**config.mk**
```make
export PLATFORM = asap7
export DESIGN_NAME = floating_divider
export DESIGN_NICKNAME = d
export VERILOG_FILES = /design/src/rtl/floating_divider.sv
export SDC_FILE = /design/constraint.sdc
export NUM_CORES = 1
export LEC_CHECK = 0
export BUFFER_PORTS_ARGS = -buffer_cell BUFx2_ASAP7_75t_R
export CORE_AREA = 1 1 18.6 22.3
export CORNER = WC
export CTS_CLUSTER_DIAMETER = 8
export DETAILED_ROUTE_END_ITERATION = 8
export DIE_AREA = 0 0 19.6 23.3
export PLACE_DENSITY = 0.67
export SLEW_MARGIN = 20
export SYNTH_ARGS = -nofsm -noshare
export SYNTH_HDL_FRONTEND = slang
export SYNTH_SLANG_ARGS = --single-unit
```
**constraint.sdc**
```tcl
# times in ps, capacitances in fF
create_clock -name clk -period 1670 [get_ports clk]
set_input_delay 0 -clock clk [delete_from_list [all_inputs] [get_ports clk]]
set_output_delay 0 -clock clk [all_outputs]
set_load 0.5 [all_outputs]
```
**src/rtl/floating_divider.sv**
```systemverilog
// -----------------------------------------------------------------------------
// floating_divider
//
// Sequential IEEE-754 single-precision divider (a / b). A bit-serial restoring
// divider produces one quotient bit per clock. Denormal operands are flushed
// to zero, rounding is truncation, and out-of-range exponents saturate to
// infinity or flush to zero.
//
// Ports:
//   clk          system clock, rising-edge active
//   rst          asynchronous active-high reset
//   start        request pulse, sampled only while idle
//   a, b         dividend / divisor, {sign, exp[7:0], frac[22:0]}
//   busy         high from the accepting edge until the edge entering DONE
//   done         one-cycle completion pulse
//   result       packed quotient, held until overwritten by a later divide
//   div_by_zero  finite nonzero a divided by zero
//   invalid      0/0, inf/inf or a NaN operand
//   overflow     result saturated to infinity
//   underflow    result flushed to zero
// -----------------------------------------------------------------------------
module floating_divider #(
    parameter int QBITS = 25
) (
    input  logic        clk,
    input  logic        rst,
    input  logic        start,
    input  logic [31:0] a,
    input  logic [31:0] b,
    output logic        busy,
    output logic        done,
    output logic [31:0] result,
    output logic        div_by_zero,
    output logic        invalid,
    output logic        overflow,
    output logic        underflow
);

    typedef enum logic [2:0] {
        IDLE,
        UNPACK,
        DIVIDE,
        NORM,
        DONE
    } state_t;

    localparam logic [31:0] QNAN      = 32'h7FC0_0000;
    localparam logic [4:0]  LAST_STEP = 5'(QBITS - 1);

    state_t             state;
    logic [31:0]        op_a;
    logic [31:0]        op_b;
    logic               sign;
    logic signed [9:0]  exp_tmp;
    logic [23:0]        mb;
    logic [24:0]        rem;
    logic [QBITS-1:0]   q;
    logic [4:0]         count;

    // Operand classification, decoded from the latched operands.
    logic [7:0] ea, eb;
    logic       a_zero, b_zero, a_inf, b_inf, a_nan, b_nan, q_sign;

    assign ea     = op_a[30:23];
    assign eb     = op_b[30:23];
    assign a_zero = (ea == 8'd0);
    assign b_zero = (eb == 8'd0);
    assign a_inf  = (ea == 8'hFF) && (op_a[22:0] == 23'd0);
    assign b_inf  = (eb == 8'hFF) && (op_b[22:0] == 23'd0);
    assign a_nan  = (ea == 8'hFF) && (op_a[22:0] != 23'd0);
    assign b_nan  = (eb == 8'hFF) && (op_b[22:0] != 23'd0);
    assign q_sign = op_a[31] ^ op_b[31];

    // One restoring step. After a subtraction rem < mb < 2^24, so dropping
    // bit 24 before the shift loses nothing.
    logic        rem_ge;
    logic [24:0] rem_sub;
    logic [24:0] rem_next;

    assign rem_ge   = (rem >= {1'b0, mb});
    assign rem_sub  = rem_ge ? (rem - {1'b0, mb}) : rem;
    assign rem_next = {rem_sub[23:0], 1'b0};

    // Normalisation: the quotient of two [1,2) mantissas lies in (0.5, 2),
    // so at most one position of left shift is needed.
    logic [23:0]       mant;
    logic signed [9:0] exp_norm;

    // NOTE: every signal assigned in always_comb gets a value on every path
    // (here via the if/else pair), otherwise synthesis infers a latch.
    always_comb begin
        if (q[QBITS-1]) begin
            mant     = q[QBITS-1:1];
            exp_norm = exp_tmp;
        end else begin
            mant     = q[QBITS-2:0];
            exp_norm = exp_tmp - 10'sd1;
        end
    end

    // NOTE: state registers use non-blocking assignments so every register
    // samples pre-edge values, independent of statement order.
    always_ff @(posedge clk or posedge rst) begin
        if (rst) begin
            state       <= IDLE;
            busy        <= 1'b0;
            done        <= 1'b0;
            result      <= 32'd0;
            div_by_zero <= 1'b0;
            invalid     <= 1'b0;
            overflow    <= 1'b0;
            underflow   <= 1'b0;
            op_a        <= 32'd0;
            op_b        <= 32'd0;
            sign        <= 1'b0;
            exp_tmp     <= 10'sd0;
            mb          <= 24'd0;
            rem         <= 25'd0;
            q           <= '0;
            count       <= 5'd0;
        end else begin
            case (state)
                IDLE: begin
                    done <= 1'b0;
                    if (start) begin
                        op_a        <= a;
                        op_b        <= b;
                        busy        <= 1'b1;
                        div_by_zero <= 1'b0;
                        invalid     <= 1'b0;
                        overflow    <= 1'b0;
                        underflow   <= 1'b0;
                        state       <= UNPACK;
                    end
                end

                UNPACK: begin
                    sign <= q_sign;
                    if (a_nan || b_nan || (a_zero && b_zero) || (a_inf && b_inf)) begin
                        result  <= QNAN;
                        invalid <= 1'b1;
                        busy    <= 1'b0;
                        done    <= 1'b1;
                        state   <= DONE;
                    end else if (a_inf) begin
                        result <= {q_sign, 8'hFF, 23'd0};
                        busy   <= 1'b0;
                        done   <= 1'b1;
                        state  <= DONE;
                    end else if (b_inf) begin
                        result <= {q_sign, 31'd0};
                        busy   <= 1'b0;
                        done   <= 1'b1;
                        state  <= DONE;
                    end else if (b_zero) begin
                        result      <= {q_sign, 8'hFF, 23'd0};
                        div_by_zero <= 1'b1;
                        busy        <= 1'b0;
                        done        <= 1'b1;
                        state       <= DONE;
                    end else if (a_zero) begin
                        result <= {q_sign, 31'd0};
                        busy   <= 1'b0;
                        done   <= 1'b1;
                        state  <= DONE;
                    end else begin
                        exp_tmp <= $signed({2'b00, ea}) - $signed({2'b00, eb}) + 10'sd127;
                        rem     <= {2'b01, op_a[22:0]};
                        mb      <= {1'b1, op_b[22:0]};
                        q       <= '0;
                        count   <= 5'd0;
                        state   <= DIVIDE;
                    end
                end

                DIVIDE: begin
                    // Quotient bits shift in at the LSB, so the first bit
                    // generated ends up in q[QBITS-1].
                    rem   <= rem_next;
                    q     <= {q[QBITS-2:0], rem_ge};
                    count <= count + 5'd1;
                    if (count == LAST_STEP) begin
                        state <= NORM;
                    end
                end

                NORM: begin
                    if (exp_norm >= 10'sd255) begin
                        result   <= {sign, 8'hFF, 23'd0};
                        overflow <= 1'b1;
                    end else if (exp_norm <= 10'sd0) begin
                        result    <= {sign, 31'd0};
                        underflow <= 1'b1;
                    end else begin
                        result <= {sign, exp_norm[7:0], mant[22:0]};
                    end
                    busy  <= 1'b0;
                    done  <= 1'b1;
                    state <= DONE;
                end

                DONE: begin
                    done  <= 1'b0;
                    state <= IDLE;
                end

                default: begin
                    state <= IDLE;
                end
            endcase
        end
    end

endmodule

```
### Yosys cells after proc, flatten, opt, wreduce, memory -nomap -nowiden

Index checks and enable logic that the tools add are counted.

| word-level totals | value |
|---|---|
| flip-flop bits (word level) | 195 |
| bits of input ports | 67 |
| output and inout port bits | 38 |
| word-level logic and storage cells | 147 |

| operators by class | value |
|---|---|
| $add $sub $neg | 5 |
| order comparisons | 3 |
| equality and inequality tests | 20 |
| mux-type cells | 63 |
| bitwise gates (word level) | 6 |
| reduce and logical (&&, ||, !) cells | 34 |

Operator list:

| operator | number |
|---|---|
| $mux W25 | 10 |
| $mux W32 | 5 |
| $pmux W25 S2 | 2 |
| $pmux W32 S2 | 1 |
| $mux W31 | 2 |
| $logic_not A23 Y1 | 2 |
| $reduce_bool A23 Y1 | 2 |
| $ge A25 B24 Y1 | 1 |
| $mux W5 | 5 |
| $mux W24 | 1 |
| $ne A2 B2 Y1 const B | 12 |
| $sub A24 B24 Y24 | 1 |
| $mux W23 | 1 |
| $mux W3 | 7 |
| $mux W1 | 20 |
| $reduce_and A6 Y1 | 3 |
| $eq A8 B8 Y1 const B | 2 |
| $logic_not A8 Y1 | 2 |
| $pmux W3 S4 | 1 |
| $add A9 B8 Y10 const B | 1 |
| $ge A10 B9 Y1 const B | 1 |
| $le A10 B1 Y1 const B | 1 |
| $mux W10 | 1 |
| $pmux W5 S2 | 1 |
| other kinds (21) | 46 |

### Logic depth before layout (Yosys ltp)

Gate-level depths: netlist of run 1.

| logic depth | value |
|---|---|
| word-level depth | 7 |
| depth in mapped cells | 13 |
| mapped depth without buffers | 12 |

### Least setup slack after synthesis of run 1

Ideal clock, no wire load.

| timing | value |
|---|---|
| kind | flip-flop to flip-flop |
| from | register rem[0] |
| to | register rem[21] |
| setup time | 32.5 ps |
| data arrival time | 610.0 ps |
| required time | 1637.5 ps |
| slack | 1027.6 ps |
| stages on the path, launching flop included | 13 |
| path buffers | 1 |
| clock period less this slack | 642.4 ps |
| cells stage by stage | DFFASRHQNx1 AND2x2 FAx1 AO21x1 AO211x2 AND4x1 AO21x1 AO21x2 AO21x1 OR3x1 AND5x1 OA211x2 BUFx6f |

| between the ends | value |
|---|---|
| word-level cells in the longest chain between the ends | 3 |
| elaborated cells on any way between the ends | 4 |
| those cells by class | add/sub (1); order compare (1); mux (2) |

Ends and longest elaborated chain:

| item | RTL line | source |
|---|---|---|
| start: declaration | 56 | `logic [24:0] rem;` |
| start signal: assignment | 168 | `rem <= {2'b01, op_a[22:0]};` |
| start signal: assignment | 179 | `rem <= rem_next;` |
| $sub A24 B24 Y24 or $ge A25 B24 Y1 (tied branches) | 81, 80 |  |
| $mux W24 (*) | 81 | `assign rem_sub = rem_ge ? (rem - {1'b0, mb}) : rem;` |
| $pmux W25 S2 (*) | 122 | `case (state)` |

Every way passes the cells marked *; elsewhere a longest branch is shown, timed or not.
A chain may end at the register's enable or synchronous reset.

### Worst setup path in the final report of run 1

| timing | value |
|---|---|
| from | register op_b[27] |
| to | register result[31] |

| between the ends | value |
|---|---|
| word-level cells in the longest chain between the ends | 7 |
| elaborated cells on any way between the ends | 16 |
| those cells by class | eq/ne (2); mux (5); reduce/logical (9) |

Ends and longest elaborated chain:

| item | RTL line | source |
|---|---|---|
| start: declaration | 52 | `logic [31:0] op_b;` |
| start signal: assignment | 114 | `op_b <= 32'd0;` |
| start signal: assignment | 127 | `op_b <= b;` |
| $eq A8 B8 Y1 | 69, 71 |  |
| $logic_and A1 B1 Y1 | 71 | `assign b_nan = (eb == 8'hFF) && (op_b[22:0] != 23'd0);` |
| $logic_or A1 B1 Y1 (3 in series) | 139 | `if (a_nan \|\| b_nan \|\| (a_zero && b_zero) \|\| (a_inf && b_inf)) begin` |
| $ne A6 B6 Y1 (no line) or $mux W32 (tied branches) | n/a |  |
| $reduce_and A2 Y1 (no line) or $pmux W32 S2 (tied branches) | n/a |  |
| end signal: assignment | 146 | `result <= {q_sign, 8'hFF, 23'd0};` |
| end signal: assignment | 151 | `result <= {q_sign, 31'd0};` |
| end signal: assignment | 156 | `result <= {q_sign, 8'hFF, 23'd0};` |
| end: declaration | 32 | `output logic [31:0] result,` |

Parallel ways exist; a longest one is shown, timed or not.

==> run_summary.xml, run 1 <==
<?xml version="1.0" encoding="UTF-8"?>
<metrics>
  <group name="clock_network">
    <metric name="cts-htree-levels" unit="">4</metric>
    <metric name="tritoncts" unit="">built</metric>
    <metric name="clk_latency" unit="ps">132</metric>
    <metric name="clock_path_buffers" unit="">2</metric>
    <metric name="cts_inserted_buffers" unit="">17</metric>
    <metric name="numClockSinks" unit="">195</metric>
    <metric name="postCtsSetupBuffers" unit="">0</metric>
    <metric name="cts-root-buf" unit="">BUFx4</metric>
    <metric name="clkTransAtPathRegs" unit="ps">30</metric>
  </group>
  <group name="worst_setup_path">
    <metric name="timing.critical_path.to_type" unit="">flop</metric>
    <metric name="slowest_delay" unit="ps">133</metric>
    <metric name="worst_ep_arrival" unit="ps">987</metric>
    <metric name="path_buf_inv" unit="">3</metric>
    <metric name="regToRegStartpoint" unit="">op_b[27]</metric>
    <metric name="crit_path_max_fanout" unit="">30</metric>
    <metric name="crit_family" unit="">simple AND/OR/NAND/NOR gates</metric>
    <metric name="reg2reg_to" unit="">result[31]</metric>
    <metric name="crit_path_launch" unit="">op_b[27]</metric>
    <metric name="timing.critical_path.required" unit="ps">1789</metric>
    <metric name="r2r_cells" unit="">10</metric>
    <metric name="crit_path_start_kind" unit="">flop</metric>
    <metric name="path_class" unit="">reg2reg</metric>
    <metric name="timing.reg2reg.setup_slack" unit="ps">802</metric>
    <metric name="timing.critical_path.slowest_stage_cell" unit="">BUFx2</metric>
    <metric name="crit_path_cell_trace" unit="">OR4x1 -&gt; OR5x1 -&gt; NAND3x1 -&gt; OR3x1 -&gt; BUFx2 -&gt; NAND2x1 -&gt; BUFx4f -&gt; INVx1 -&gt; OA211x2 -&gt; AOI21x1</metric>
  </group>
  <group name="yosys">
    <metric name="avgSynthCellArea" unit="um^2">0.1438</metric>
    <metric name="seq_area_frac_synth" unit="%">43.90</metric>
    <metric name="synth.yosys.warnings" unit="">1</metric>
    <metric name="syn-cell-area" unit="um^2">168.4</metric>
    <metric name="synthCells" unit="">1171</metric>
    <metric name="synthDistinctLibCells" unit="">43</metric>
    <metric name="async_reset_ff_share" unit="%">100.0</metric>
    <metric name="number_of_storage_elements_in_the_synthesis_netlist" unit="">195</metric>
    <metric name="postSynth.topFlopCell" unit="">DFFASRHQNx1</metric>
  </group>
  <group name="floorplanning">
    <metric name="die_area" unit="um^2">456.7</metric>
    <metric name="die_width" unit="um">19.60</metric>
    <metric name="die-height" unit="um">23.30</metric>
    <metric name="core_region_area" unit="um^2">369.6</metric>
    <metric name="row_count" unit="">78</metric>
    <metric name="ioPinCount" unit="">105</metric>
    <metric name="initial_utilization" unit="%">45.56</metric>
  </group>
  <group name="min_path">
    <metric name="worstHoldPathCells" unit="">6</metric>
    <metric name="timing.hold.worst_endpoint" unit="">op_a[28]</metric>
    <metric name="hold_path_class" unit="">in2reg</metric>
    <metric name="hold_path_startpoint" unit="">a[28]</metric>
  </group>
  <group name="routing">
    <metric name="routed_wl" unit="mm">3.579</metric>
    <metric name="detail_route.drc_violations" unit="">0</metric>
    <metric name="route.detailed.vias_per_inst" unit="">6.565</metric>
    <metric name="drt_iter0_markers" unit="">293</metric>
    <metric name="dr.pass1.iters" unit="">4</metric>
    <metric name="routed-via-count" unit="">12440</metric>
    <metric name="routed_wire_length_per_instance" unit="um">1.889</metric>
    <metric name="antenna_left" unit="">0</metric>
  </group>
  <group name="flow_run">
    <metric name="drv_cap" unit="">0</metric>
  </group>
  <group name="timing">
    <metric name="totalNegativeSetupSlack" unit="ps">0</metric>
    <metric name="period_needed" unit="ps">867.8</metric>
    <metric name="timing.final.max_slew_violations" unit="">0</metric>
    <metric name="slew_headroom" unit="%">18.61</metric>
    <metric name="clock_skew" unit="ps">10.38</metric>
    <metric name="max_freq" unit="GHz">1.152</metric>
    <metric name="final-setup-viol-count" unit="">0</metric>
    <metric name="rsz0062_at_grt" unit="">no</metric>
    <metric name="min_period_over_period" unit="%">51.96</metric>
    <metric name="final.hold.worst_slack" unit="ps">8.475</metric>
    <metric name="hold_viol_final" unit="">0</metric>
    <metric name="worst-slew-pin-transition" unit="ps">260.5</metric>
  </group>
  <group name="global_route">
    <metric name="first_pass_grt_wire_length" unit="mm">5.731</metric>
    <metric name="grt_use_total" unit="%">9.682</metric>
    <metric name="grt_overflow_total" unit="">0</metric>
    <metric name="first_global_vias" unit="">11710</metric>
    <metric name="largest_net_degree_at_the_start_of_global_routing" unit="">79</metric>
  </group>
  <group name="layout">
    <metric name="fraction_of_layout_cells_with_a_size_suffix_above_1" unit="%">46.18</metric>
    <metric name="final_cell_mix" unit="">BUFx2, DFFASRHQNx1, TIEHIx1</metric>
    <metric name="antenna_cells_inserted" unit="">0</metric>
    <metric name="final.fill_count" unit="">1847</metric>
    <metric name="layout.cells.most_common" unit="">BUFx2</metric>
    <metric name="finish.utilization" unit="%">57.68</metric>
    <metric name="area_growth" unit="%">26.60</metric>
    <metric name="design.final.nets" unit="">1796</metric>
  </group>
  <group name="power">
    <metric name="peakVddDrop" unit="mV">1.109</metric>
    <metric name="power.static_leakage" unit="nW">2020</metric>
    <metric name="powerDensity" unit="mW/mm^2">3853</metric>
  </group>
  <group name="outcome">
    <metric name="run_status" unit="">finished clean</metric>
  </group>
  <group name="place">
    <metric name="port_buffers" unit="">104</metric>
    <metric name="gpl_wtd_cong" unit="">0.5472</metric>
    <metric name="place.detailed.hpwl" unit="mm">2.347</metric>
  </group>
</metrics>
==> what timing repair did <==
action	4_1_cts	5_1_grt
setup endpoints to repair	0	0
hold buffers	293	17
hold endpoints to repair	135	22
==> report_power, final <==
part	internal, mW	total (mW)	leakage (nW)	switching, mW
registers	0.184	0.244	484	0.0594
logic	0.283	0.490	1430	0.206
clock network	0.0408	0.0872	107	0.0464
total	0.508	0.821	2020	0.311
==> worst max path at each step <==
stage          slack [ps]  cells after the start         end
2_1_floorplan         729                      1        busy
3_3_place_gp          751                      9  result[31]
3_5_place_dp          811                      9  result[27]
4_1_cts               805                      9  result[27]
5_1_grt               769                     10  result[31]
6_report              802                     10  result[31]
==> flip-flops by register name, summed over array words and instances, names as in the netlist <==
| register | count |
|---|---|
| op_b | 32 |
| underflow | 1 |
| done | 1 |
| result | 32 |
| rem | 25 |
| sign | 1 |
| busy | 1 |
| count | 5 |
| exp_tmp | 10 |
| div_by_zero | 1 |
| state | 3 |
| overflow | 1 |
| q | 25 |
| op_a | 32 |
| invalid | 1 |
| mb | 24 |
==> cells in the mapped netlist, types with 10 or more instances <==
| cell | instances | area, um^2 |
|---|---|---|
| DFFASRHQNx1 | 195 | 73.92 |
| OA21x2 | 131 | 13.37 |
| INVx1 | 127 | 5.555 |
| NAND2x1 | 110 | 9.623 |
| BUFx2 | 83 | 6.051 |
| AO21x1 | 79 | 6.911 |
| XNOR2x2 | 69 | 11.07 |
| AND2x2 | 62 | 5.424 |
| NOR2x1 | 36 | 3.149 |
| AO32x1 | 27 | 3.149 |
| AOI21x1 | 25 | 2.916 |
| OR3x1 | 23 | 2.012 |
| AND3x1 | 22 | 1.925 |
| OA211x2 | 19 | 2.216 |
| MAJx2 | 18 | 2.362 |
| AND4x1 | 17 | 1.735 |
| OR2x2 | 17 | 1.487 |
| AOI22x1 | 16 | 2.333 |
| OAI21x1 | 15 | 1.750 |
| OR4x1 | 10 | 1.021 |
| XOR2x2 | 10 | 1.604 |
==> through the flow <==
step                      cell area [um^2]  std cells  setup WS (ps)  power, mW
after CTS                            211.7       1876          805.1     0.8195
after floorplan                      176.9       1365          729.2     0.6608
after detailed placement             183.8       1551          811.2     0.7025
after global routing                 213.2       1895          769.4     0.8548
final                                213.2       1895          802.2     0.8214
after global placement               183.3       1547          751.5     0.6981
==> tightest hold or removal path: stages <==
cell and delay, ps:
BUFx2 23, BUFx2 26, BUFx2 26, BUFx2 28
OA21x2 36, BUFx2 27
==> metal layers <==
metal	global-route usage, %	routed length, um	vias to the layer above
M5	1.822	71	0
M3	22.71	2021	584
M1	-	-	4840
M6	0	0	0
M4	2.026	217	68
M7	0	0	-
M2	20.15	1268	6949
==> layout make-up <==
cell class	instances	area, um^2	share of cell area, %
inverters	127	5.599	2.626
clock buffers	18	3.572	1.676
flip-flops and latches	195	73.92	34.68
tie cells	195	8.529	4.001
well taps	156	4.549	2.134
repair buffers	431	32.03	15.03
clock inverters	14	2.799	1.313
multi-input cells	759	82.17	38.55
==> kinds of logic (layout without fill, tap and decap cells) <==
group	after synthesis	count (layout)	share of synthesized area [%]
other cells	1	195	0.02598
compound gates	341	341	22.15
flops	195	195	43.90
buf+inv	216	590	7.273
xor+xnor	81	81	7.732
simple gates	316	316	17.15
fa+ha+maj	21	21	1.766
Power figures use the tool's default switching activity.
==> run 2, diff against run 1 <==
==> constraint.sdc (replaced) <==
# times in ps, capacitances in fF
create_clock -name clk -period 830 [get_ports clk]
set_input_delay 0 -clock clk [delete_from_list [all_inputs] [get_ports clk]]
set_output_delay 0 -clock clk [all_outputs]
set_load 0.5 [all_outputs]
==> run 2 against run 1 <==
Clock skew shrank 1.0 ps. Critical path depth shrank 2. First-iteration DRC count fell by 21%. Maximum frequency rose by 18%. Die area unchanged. Non-clock buffer count is 35 lower. Via count hardly changed. Sequential share of layout area grew 0.51 points. Utilization is 0.84 points lower. Cell count is 1.9% lower. Global-route usage shrank 0.12 points. Count of clock-buffer cells in the layout increased by 3. Largest power group unchanged.
==> run_summary.xml, run 2 (synthesis results as in run 1) <==
<?xml version="1.0" encoding="UTF-8"?>
<metrics>
  <group name="layout">
    <metric name="final_cell_mix" unit="">BUFx2, DFFASRHQNx1, TIEHIx1</metric>
    <metric name="design.final.nets" unit="">1761</metric>
    <metric name="antenna_cells_inserted" unit="">0</metric>
    <metric name="fraction_of_layout_cells_with_a_size_suffix_above_1" unit="%">45.04</metric>
    <metric name="layout.cells.most_common" unit="">BUFx2</metric>
    <metric name="final.fill_count" unit="">1891</metric>
    <metric name="area_growth" unit="%">24.76</metric>
    <metric name="layout_top_registers" unit="">op_a x32, op_b x32, result x32</metric>
    <metric name="finish.utilization" unit="%">56.84</metric>
    <metric name="final-instance-count-excl-fill" unit="">1859</metric>
  </group>
  <group name="timing">
    <metric name="slew_headroom" unit="%">27.19</metric>
    <metric name="clock_skew" unit="ps">9.375</metric>
    <metric name="max_freq" unit="GHz">1.355</metric>
    <metric name="layout_setup_ws" unit="ps">92.06</metric>
    <metric name="totalNegativeSetupSlack" unit="ps">0</metric>
    <metric name="rsz0062_at_grt" unit="">no</metric>
    <metric name="min_period_over_period" unit="%">88.91</metric>
    <metric name="worst-slew-pin-transition" unit="ps">233.0</metric>
    <metric name="final-setup-viol-count" unit="">0</metric>
    <metric name="hold_viol_final" unit="">0</metric>
    <metric name="period_needed" unit="ps">737.9</metric>
    <metric name="timing.final.max_slew_violations" unit="">0</metric>
  </group>
  <group name="clock_network">
    <metric name="clock_path_buffers" unit="">2</metric>
    <metric name="cts-htree-levels" unit="">4</metric>
    <metric name="clk_latency" unit="ps">130</metric>
    <metric name="tritoncts" unit="">built</metric>
    <metric name="numClockSinks" unit="">195</metric>
    <metric name="clkTransAtPathRegs" unit="ps">28</metric>
    <metric name="cts-root-buf" unit="">BUFx4</metric>
    <metric name="cts_inserted_buffers" unit="">17</metric>
  </group>
  <group name="power">
    <metric name="powerDensity" unit="mW/mm^2">7805</metric>
    <metric name="peakVddDrop" unit="mV">2.333</metric>
    <metric name="design_power_total" unit="mW">1.640</metric>
    <metric name="share_comb_of_total_power" unit="%">59.8</metric>
    <metric name="power.switching" unit="mW">0.6175</metric>
    <metric name="sequentialPowerShare" unit="%">29.9</metric>
    <metric name="power.share.clock" unit="%">10.4</metric>
    <metric name="switching_share" unit="%">37.66</metric>
    <metric name="power.static_leakage" unit="nW">1982</metric>
    <metric name="cellInternalPower" unit="mW">1.020</metric>
  </group>
  <group name="outcome">
    <metric name="run_status" unit="">finished clean</metric>
  </group>
  <group name="worst_setup_path">
    <metric name="worst_ep_arrival" unit="ps">859</metric>
    <metric name="timing.critical_path.to_type" unit="">flop</metric>
    <metric name="crit_family" unit="">simple AND/OR/NAND/NOR gates</metric>
    <metric name="path_class" unit="">reg2reg</metric>
    <metric name="crit_path_max_fanout" unit="">24</metric>
    <metric name="crit_path_start_kind" unit="">flop</metric>
    <metric name="timing.critical_path.required" unit="ps">951</metric>
    <metric name="timing.critical_path.slowest_stage_cell" unit="">DFFASRHQNx1</metric>
    <metric name="path_buf_inv" unit="">1</metric>
    <metric name="crit_path_cell_trace" unit="">OR4x1 -&gt; OR5x1 -&gt; NAND3x1 -&gt; OR3x1 -&gt; AND2x2 -&gt; INVx1 -&gt; OA21x2 -&gt; AND3x1</metric>
    <metric name="slowest_delay" unit="ps">127</metric>
  </group>
  <group name="routing">
    <metric name="antenna_left" unit="">0</metric>
    <metric name="m4_wl" unit="um">226</metric>
    <metric name="route.detailed.vias_per_inst" unit="">6.688</metric>
    <metric name="routed-via-count" unit="">12430</metric>
    <metric name="routed_wl" unit="mm">3.569</metric>
    <metric name="drt_iter0_markers" unit="">232</metric>
    <metric name="dr.pass1.iters" unit="">4</metric>
    <metric name="m3WireLength" unit="mm">1.998</metric>
    <metric name="routedLengthm2" unit="mm">1.252</metric>
    <metric name="detail_route.drc_violations" unit="">0</metric>
    <metric name="routed_wire_length_per_instance" unit="um">1.920</metric>
  </group>
  <group name="floorplanning">
    <metric name="row_count" unit="">78</metric>
    <metric name="initial_utilization" unit="%">45.56</metric>
    <metric name="core_region_area" unit="um^2">369.6</metric>
    <metric name="die_width" unit="um">19.60</metric>
    <metric name="die_area" unit="um^2">456.7</metric>
    <metric name="die-height" unit="um">23.30</metric>
    <metric name="ioPinCount" unit="">105</metric>
  </group>
  <group name="flow_run">
    <metric name="drv_cap" unit="">0</metric>
  </group>
  <group name="global_route">
    <metric name="largest_net_degree_at_the_start_of_global_routing" unit="">76</metric>
    <metric name="first_global_vias" unit="">11480</metric>
    <metric name="grt_use_total" unit="%">9.561</metric>
    <metric name="first_pass_grt_wire_length" unit="mm">5.639</metric>
    <metric name="grt_overflow_total" unit="">0</metric>
  </group>
  <group name="place">
    <metric name="dpl_worst_slack" unit="ps">105.2</metric>
    <metric name="gpl_wtd_cong" unit="">0.5570</metric>
    <metric name="placedCellCount" unit="">1552</metric>
    <metric name="place.detailed.hpwl" unit="mm">2.361</metric>
    <metric name="port_buffers" unit="">104</metric>
  </group>
  <group name="min_path">
    <metric name="hold_path_class" unit="">in2reg</metric>
  </group>
</metrics>
[run 2: cell type report]
cell class,instances,area [um^2],share of cell area [%]
flip-flops and latches,195,73.92,35.19
repair buffers,396,29.74,14.16
tie cells,195,8.529,4.060
inverters,127,5.628,2.679
clock buffers,21,4.024,1.916
well taps,156,4.549,2.165
clock inverters,10,1.502,0.7149
multi-input cells,759,82.17,39.12
[run 2: power by group through the flow]
stage | Sequential (mW) | Clock (mW) | Combinational [mW]
3_5_place_dp | 0.494 | 0 | 0.921
5_1_grt | 0.498 | 0.178 | 1.03
3_3_place_gp | 0.493 | 0 | 0.913
4_1_cts | 0.490 | 0.172 | 0.976
2_1_floorplan | 0.466 | 0 | 0.860
6_report | 0.490 | 0.170 | 0.980
[run 2: path summary, 6_finish.rpt]
kind,slack (ps),depth (start not counted),from,to
hold / removal,5,6,a[26],op_a[26]
setup / recovery,92,8,op_b[27],rem[23]
max in group asynchronous,669,9,rst,rem[0]
min in group asynchronous,17,7,rst,state[1]
setup reg to reg,92,8,op_b[27],rem[23]
hold reg to reg,83,1,sign,sign
[run 2: per-layer routing]
metal | GRT usage [%] | vias to the layer above | part of all wire (%)
M3 | 22.58 | 588 | 56
M4 | 1.607 | 76 | 6.3
M2 | 19.61 | 7000 | 35
M1 | - | 4769 | -
M5 | 2.315 | 0 | 2.5
M7 | 0 | - | 0
M6 | 0 | 0 | 0
[run 2: worst register-to-register path, stage delays in order, from the launching register on]
cell	delay, ps
DFFASRHQNx1	127
OR4x1	71
OR5x1	97
NAND3x1	48
OR3x1	90
AND2x2	127
INVx1	86
OA21x2	57
AND3x1	26
[run 2: timing repair]
action                                 in CTS  in global routing
endpoints found under the hold margin     138                 21
setup buffers                               0                  0
hold buffers                              259                 15
setup endpoints to repair                   0                  0
[run 2: stage by stage]
stage	instance area (um^2)	hold slack (ps)
CTS	208.3	0.1211
detailed placement	183.8	40.45
finish	210.1	5.075
global route	210.1	-0.1746
global placement	183.8	40.28
floorplan	176.9	14.85
==> run 3, diff against run 2 <==
--- a/config.mk
+++ b/config.mk
@@ -8,6 +8,7 @@
 export BUFFER_PORTS_ARGS = -buffer_cell BUFx2_ASAP7_75t_R
 export CORE_AREA = 1 1 18.6 22.3
 export CORNER = WC
+export CTS_BUF_LIST = BUFx8_ASAP7_75t_R
 export CTS_CLUSTER_DIAMETER = 8
 export DETAILED_ROUTE_END_ITERATION = 8
 export DIE_AREA = 0 0 19.6 23.3
==> run 3 against run 2 <==
Non-clock buffer count is 89 lower. Global-route usage is 0.41 points lower. Routed wire length is 5.5% lower. Critical path depth stayed put. Cell count is 4.8% lower. Power is 2.3% lower. Highest routed layer unchanged. Register-to-register slack hardly changed. First-iteration DRC count is 2.6% higher. Sequential power hardly changed. Via count is 4.1% lower. Clock power is 14% lower. Worst setup slack better by 0.41 ps.
==> run_summary.xml, run 3 (synthesis results as in run 1) <==
<?xml version="1.0" encoding="UTF-8"?>
<metrics>
  <group name="outcome">
    <metric name="run_status" unit="">finished clean</metric>
  </group>
  <group name="layout">
    <metric name="layout_top_registers" unit="">op_a x32, op_b x32, result x32</metric>
    <metric name="design.final.nets" unit="">1672</metric>
    <metric name="final_cell_mix" unit="">BUFx2, DFFASRHQNx1, TIEHIx1</metric>
    <metric name="layout.cells.most_common" unit="">BUFx2</metric>
    <metric name="area_growth" unit="%">20.42</metric>
    <metric name="antenna_cells_inserted" unit="">0</metric>
    <metric name="final_design_area_no_fill" unit="um^2">202.8</metric>
    <metric name="fraction_of_layout_cells_with_a_size_suffix_above_1" unit="%">41.95</metric>
  </group>
  <group name="worst_setup_path">
    <metric name="reg2reg_to" unit="">rem[23]</metric>
    <metric name="regToRegStartpoint" unit="">op_b[27]</metric>
    <metric name="crit_path_max_fanout" unit="">24</metric>
    <metric name="worst_ep_arrival" unit="ps">826</metric>
    <metric name="timing.reg2reg.setup_slack" unit="ps">92</metric>
    <metric name="crit_path_launch" unit="">op_b[27]</metric>
    <metric name="critPathCapture" unit="">rem[23]</metric>
    <metric name="path_class" unit="">reg2reg</metric>
    <metric name="crit_path_start_kind" unit="">flop</metric>
    <metric name="timing.critical_path.to_type" unit="">flop</metric>
    <metric name="timing.critical_path.required" unit="ps">919</metric>
    <metric name="r2r_cells" unit="">8</metric>
  </group>
  <group name="routing">
    <metric name="antenna_left" unit="">0</metric>
    <metric name="dr.pass1.iters" unit="">4</metric>
    <metric name="routed-via-count" unit="">11920</metric>
    <metric name="drt_iter0_markers" unit="">238</metric>
    <metric name="m3WireLength" unit="mm">1.876</metric>
    <metric name="route.detailed.vias_per_inst" unit="">6.734</metric>
    <metric name="m4_wl" unit="um">209</metric>
    <metric name="routed_wire_length_per_instance" unit="um">1.905</metric>
    <metric name="routed_wl" unit="mm">3.372</metric>
    <metric name="route.top_layer_used" unit="">M5</metric>
    <metric name="routedLengthm2" unit="mm">1.204</metric>
    <metric name="detail_route.drc_violations" unit="">0</metric>
  </group>
  <group name="clock_network">
    <metric name="cts-hold-fix-buffers" unit="">185</metric>
    <metric name="cts-htree-levels" unit="">4</metric>
    <metric name="cts-root-buf" unit="">BUFx8</metric>
    <metric name="post_cts_resize_count" unit="">0</metric>
    <metric name="clkTransAtPathRegs" unit="ps">34</metric>
    <metric name="tritoncts" unit="">built</metric>
    <metric name="clk_latency" unit="ps">98</metric>
    <metric name="postCtsSetupBuffers" unit="">0</metric>
    <metric name="cts_inserted_buffers" unit="">17</metric>
    <metric name="numClockSinks" unit="">195</metric>
    <metric name="clock_path_buffers" unit="">2</metric>
  </group>
  <group name="floorplanning">
    <metric name="die-height" unit="um">23.30</metric>
    <metric name="die_area" unit="um^2">456.7</metric>
    <metric name="initial_utilization" unit="%">45.56</metric>
    <metric name="core_region_area" unit="um^2">369.6</metric>
    <metric name="ioPinCount" unit="">105</metric>
    <metric name="row_count" unit="">78</metric>
    <metric name="die_width" unit="um">19.60</metric>
  </group>
  <group name="power">
    <metric name="power.share.clock" unit="%">9.2</metric>
    <metric name="cellInternalPower" unit="mW">0.9906</metric>
    <metric name="switching_share" unit="%">38.05</metric>
    <metric name="powerDensity" unit="mW/mm^2">7901</metric>
    <metric name="sequentialPowerShare" unit="%">30.5</metric>
    <metric name="peakVddDrop" unit="mV">2.351</metric>
    <metric name="share_comb_of_total_power" unit="%">60.3</metric>
    <metric name="power.static_leakage" unit="nW">1871</metric>
    <metric name="power.switching" unit="mW">0.6096</metric>
  </group>
  <group name="timing">
    <metric name="rsz0062_at_grt" unit="">no</metric>
    <metric name="hold_viol_final" unit="">0</metric>
    <metric name="max_freq" unit="GHz">1.356</metric>
    <metric name="clock_skew" unit="ps">8.874</metric>
    <metric name="final-setup-viol-count" unit="">0</metric>
    <metric name="period_needed" unit="ps">737.5</metric>
    <metric name="worst-slew-pin-transition" unit="ps">233.7</metric>
    <metric name="slew_headroom" unit="%">26.95</metric>
    <metric name="totalNegativeSetupSlack" unit="ps">0</metric>
    <metric name="min_period_over_period" unit="%">88.86</metric>
    <metric name="timing.final.max_slew_violations" unit="">0</metric>
  </group>
  <group name="global_route">
    <metric name="largest_net_degree_at_the_start_of_global_routing" unit="">76</metric>
    <metric name="grt_use_total" unit="%">9.152</metric>
    <metric name="first_pass_grt_wire_length" unit="mm">5.412</metric>
    <metric name="grt_overflow_total" unit="">0</metric>
    <metric name="first_global_vias" unit="">11120</metric>
  </group>
  <group name="min_path">
    <metric name="hold_path_class" unit="">in2reg</metric>
    <metric name="hold_path_startpoint" unit="">a[19]</metric>
  </group>
  <group name="place">
    <metric name="port_buffers" unit="">104</metric>
    <metric name="gpl_wtd_cong" unit="">0.5570</metric>
    <metric name="place.detailed.hpwl" unit="mm">2.361</metric>
    <metric name="placedInstanceArea" unit="um^2">183.8</metric>
  </group>
  <group name="flow_run">
    <metric name="drv_cap" unit="">0</metric>
  </group>
</metrics>
## run 3: through the flow
step           power [mW]  setup slack, ps  util, %  cells  hold WS (ps)
2_1_floorplan       1.326            187.6        -   1365         14.85
3_3_place_gp        1.406            122.1    49.74   1552         40.28
3_5_place_dp        1.415            105.2    49.74   1552         40.45
4_1_cts             1.604            95.83    54.69   1768         5.563
5_1_grt             1.665            71.25    54.86   1770         5.934
6_report            1.602            92.47    54.86   1770         9.441
## run 3: power by group through the flow
| stage | Clock (mW) | Combinational (mW) | Sequential [mW] |
|---|---|---|---|
| 2_1_floorplan | 0 | 0.860 | 0.466 |
| 3_3_place_gp | 0 | 0.913 | 0.493 |
| 3_5_place_dp | 0 | 0.921 | 0.494 |
| 4_1_cts | 0.149 | 0.966 | 0.489 |
| 5_1_grt | 0.155 | 1.01 | 0.497 |
| 6_report | 0.147 | 0.966 | 0.489 |
## run 3: critical path, stage by stage (launching register included)
cell         delay (ps)
DFFASRHQNx1         126
OR4x1                70
OR5x1                97
NAND3x1              48
OR3x1                91
AND2x2              127
INVx1                82
OA21x2               57
AND3x1               26
## run 3: cell type report
class | instances | area (um^2)
fill | 1936 | 166.8
multi-input combinational | 759 | 82.17
sequential | 195 | 73.92
timing repair buffer | 307 | 23.15
tie | 195 | 8.529
inverter | 127 | 5.628
tap | 156 | 4.549
clock buffer | 18 | 3.149
clock inverter | 13 | 1.662
## run 3: worst min-delay path by stage
stage	slack (ps)	cells past startpoint	end
floorplan	15	1	op_a[29]
global placement	40	2	op_a[7]
detailed placement	40	2	op_b[8]
CTS	6	5	op_b[30]
global route	6	5	op_a[4]
finish	9	5	op_a[19]
## run 3: per-layer routing
layer / track usage (%) / vias to the layer above
M1: - / 4591
M2: 18.90 / 6729
M3: 21.42 / 526
M4: 1.710 / 73
M5: 2.154 / 0
M6: 0 / 0
M7: 0 / -
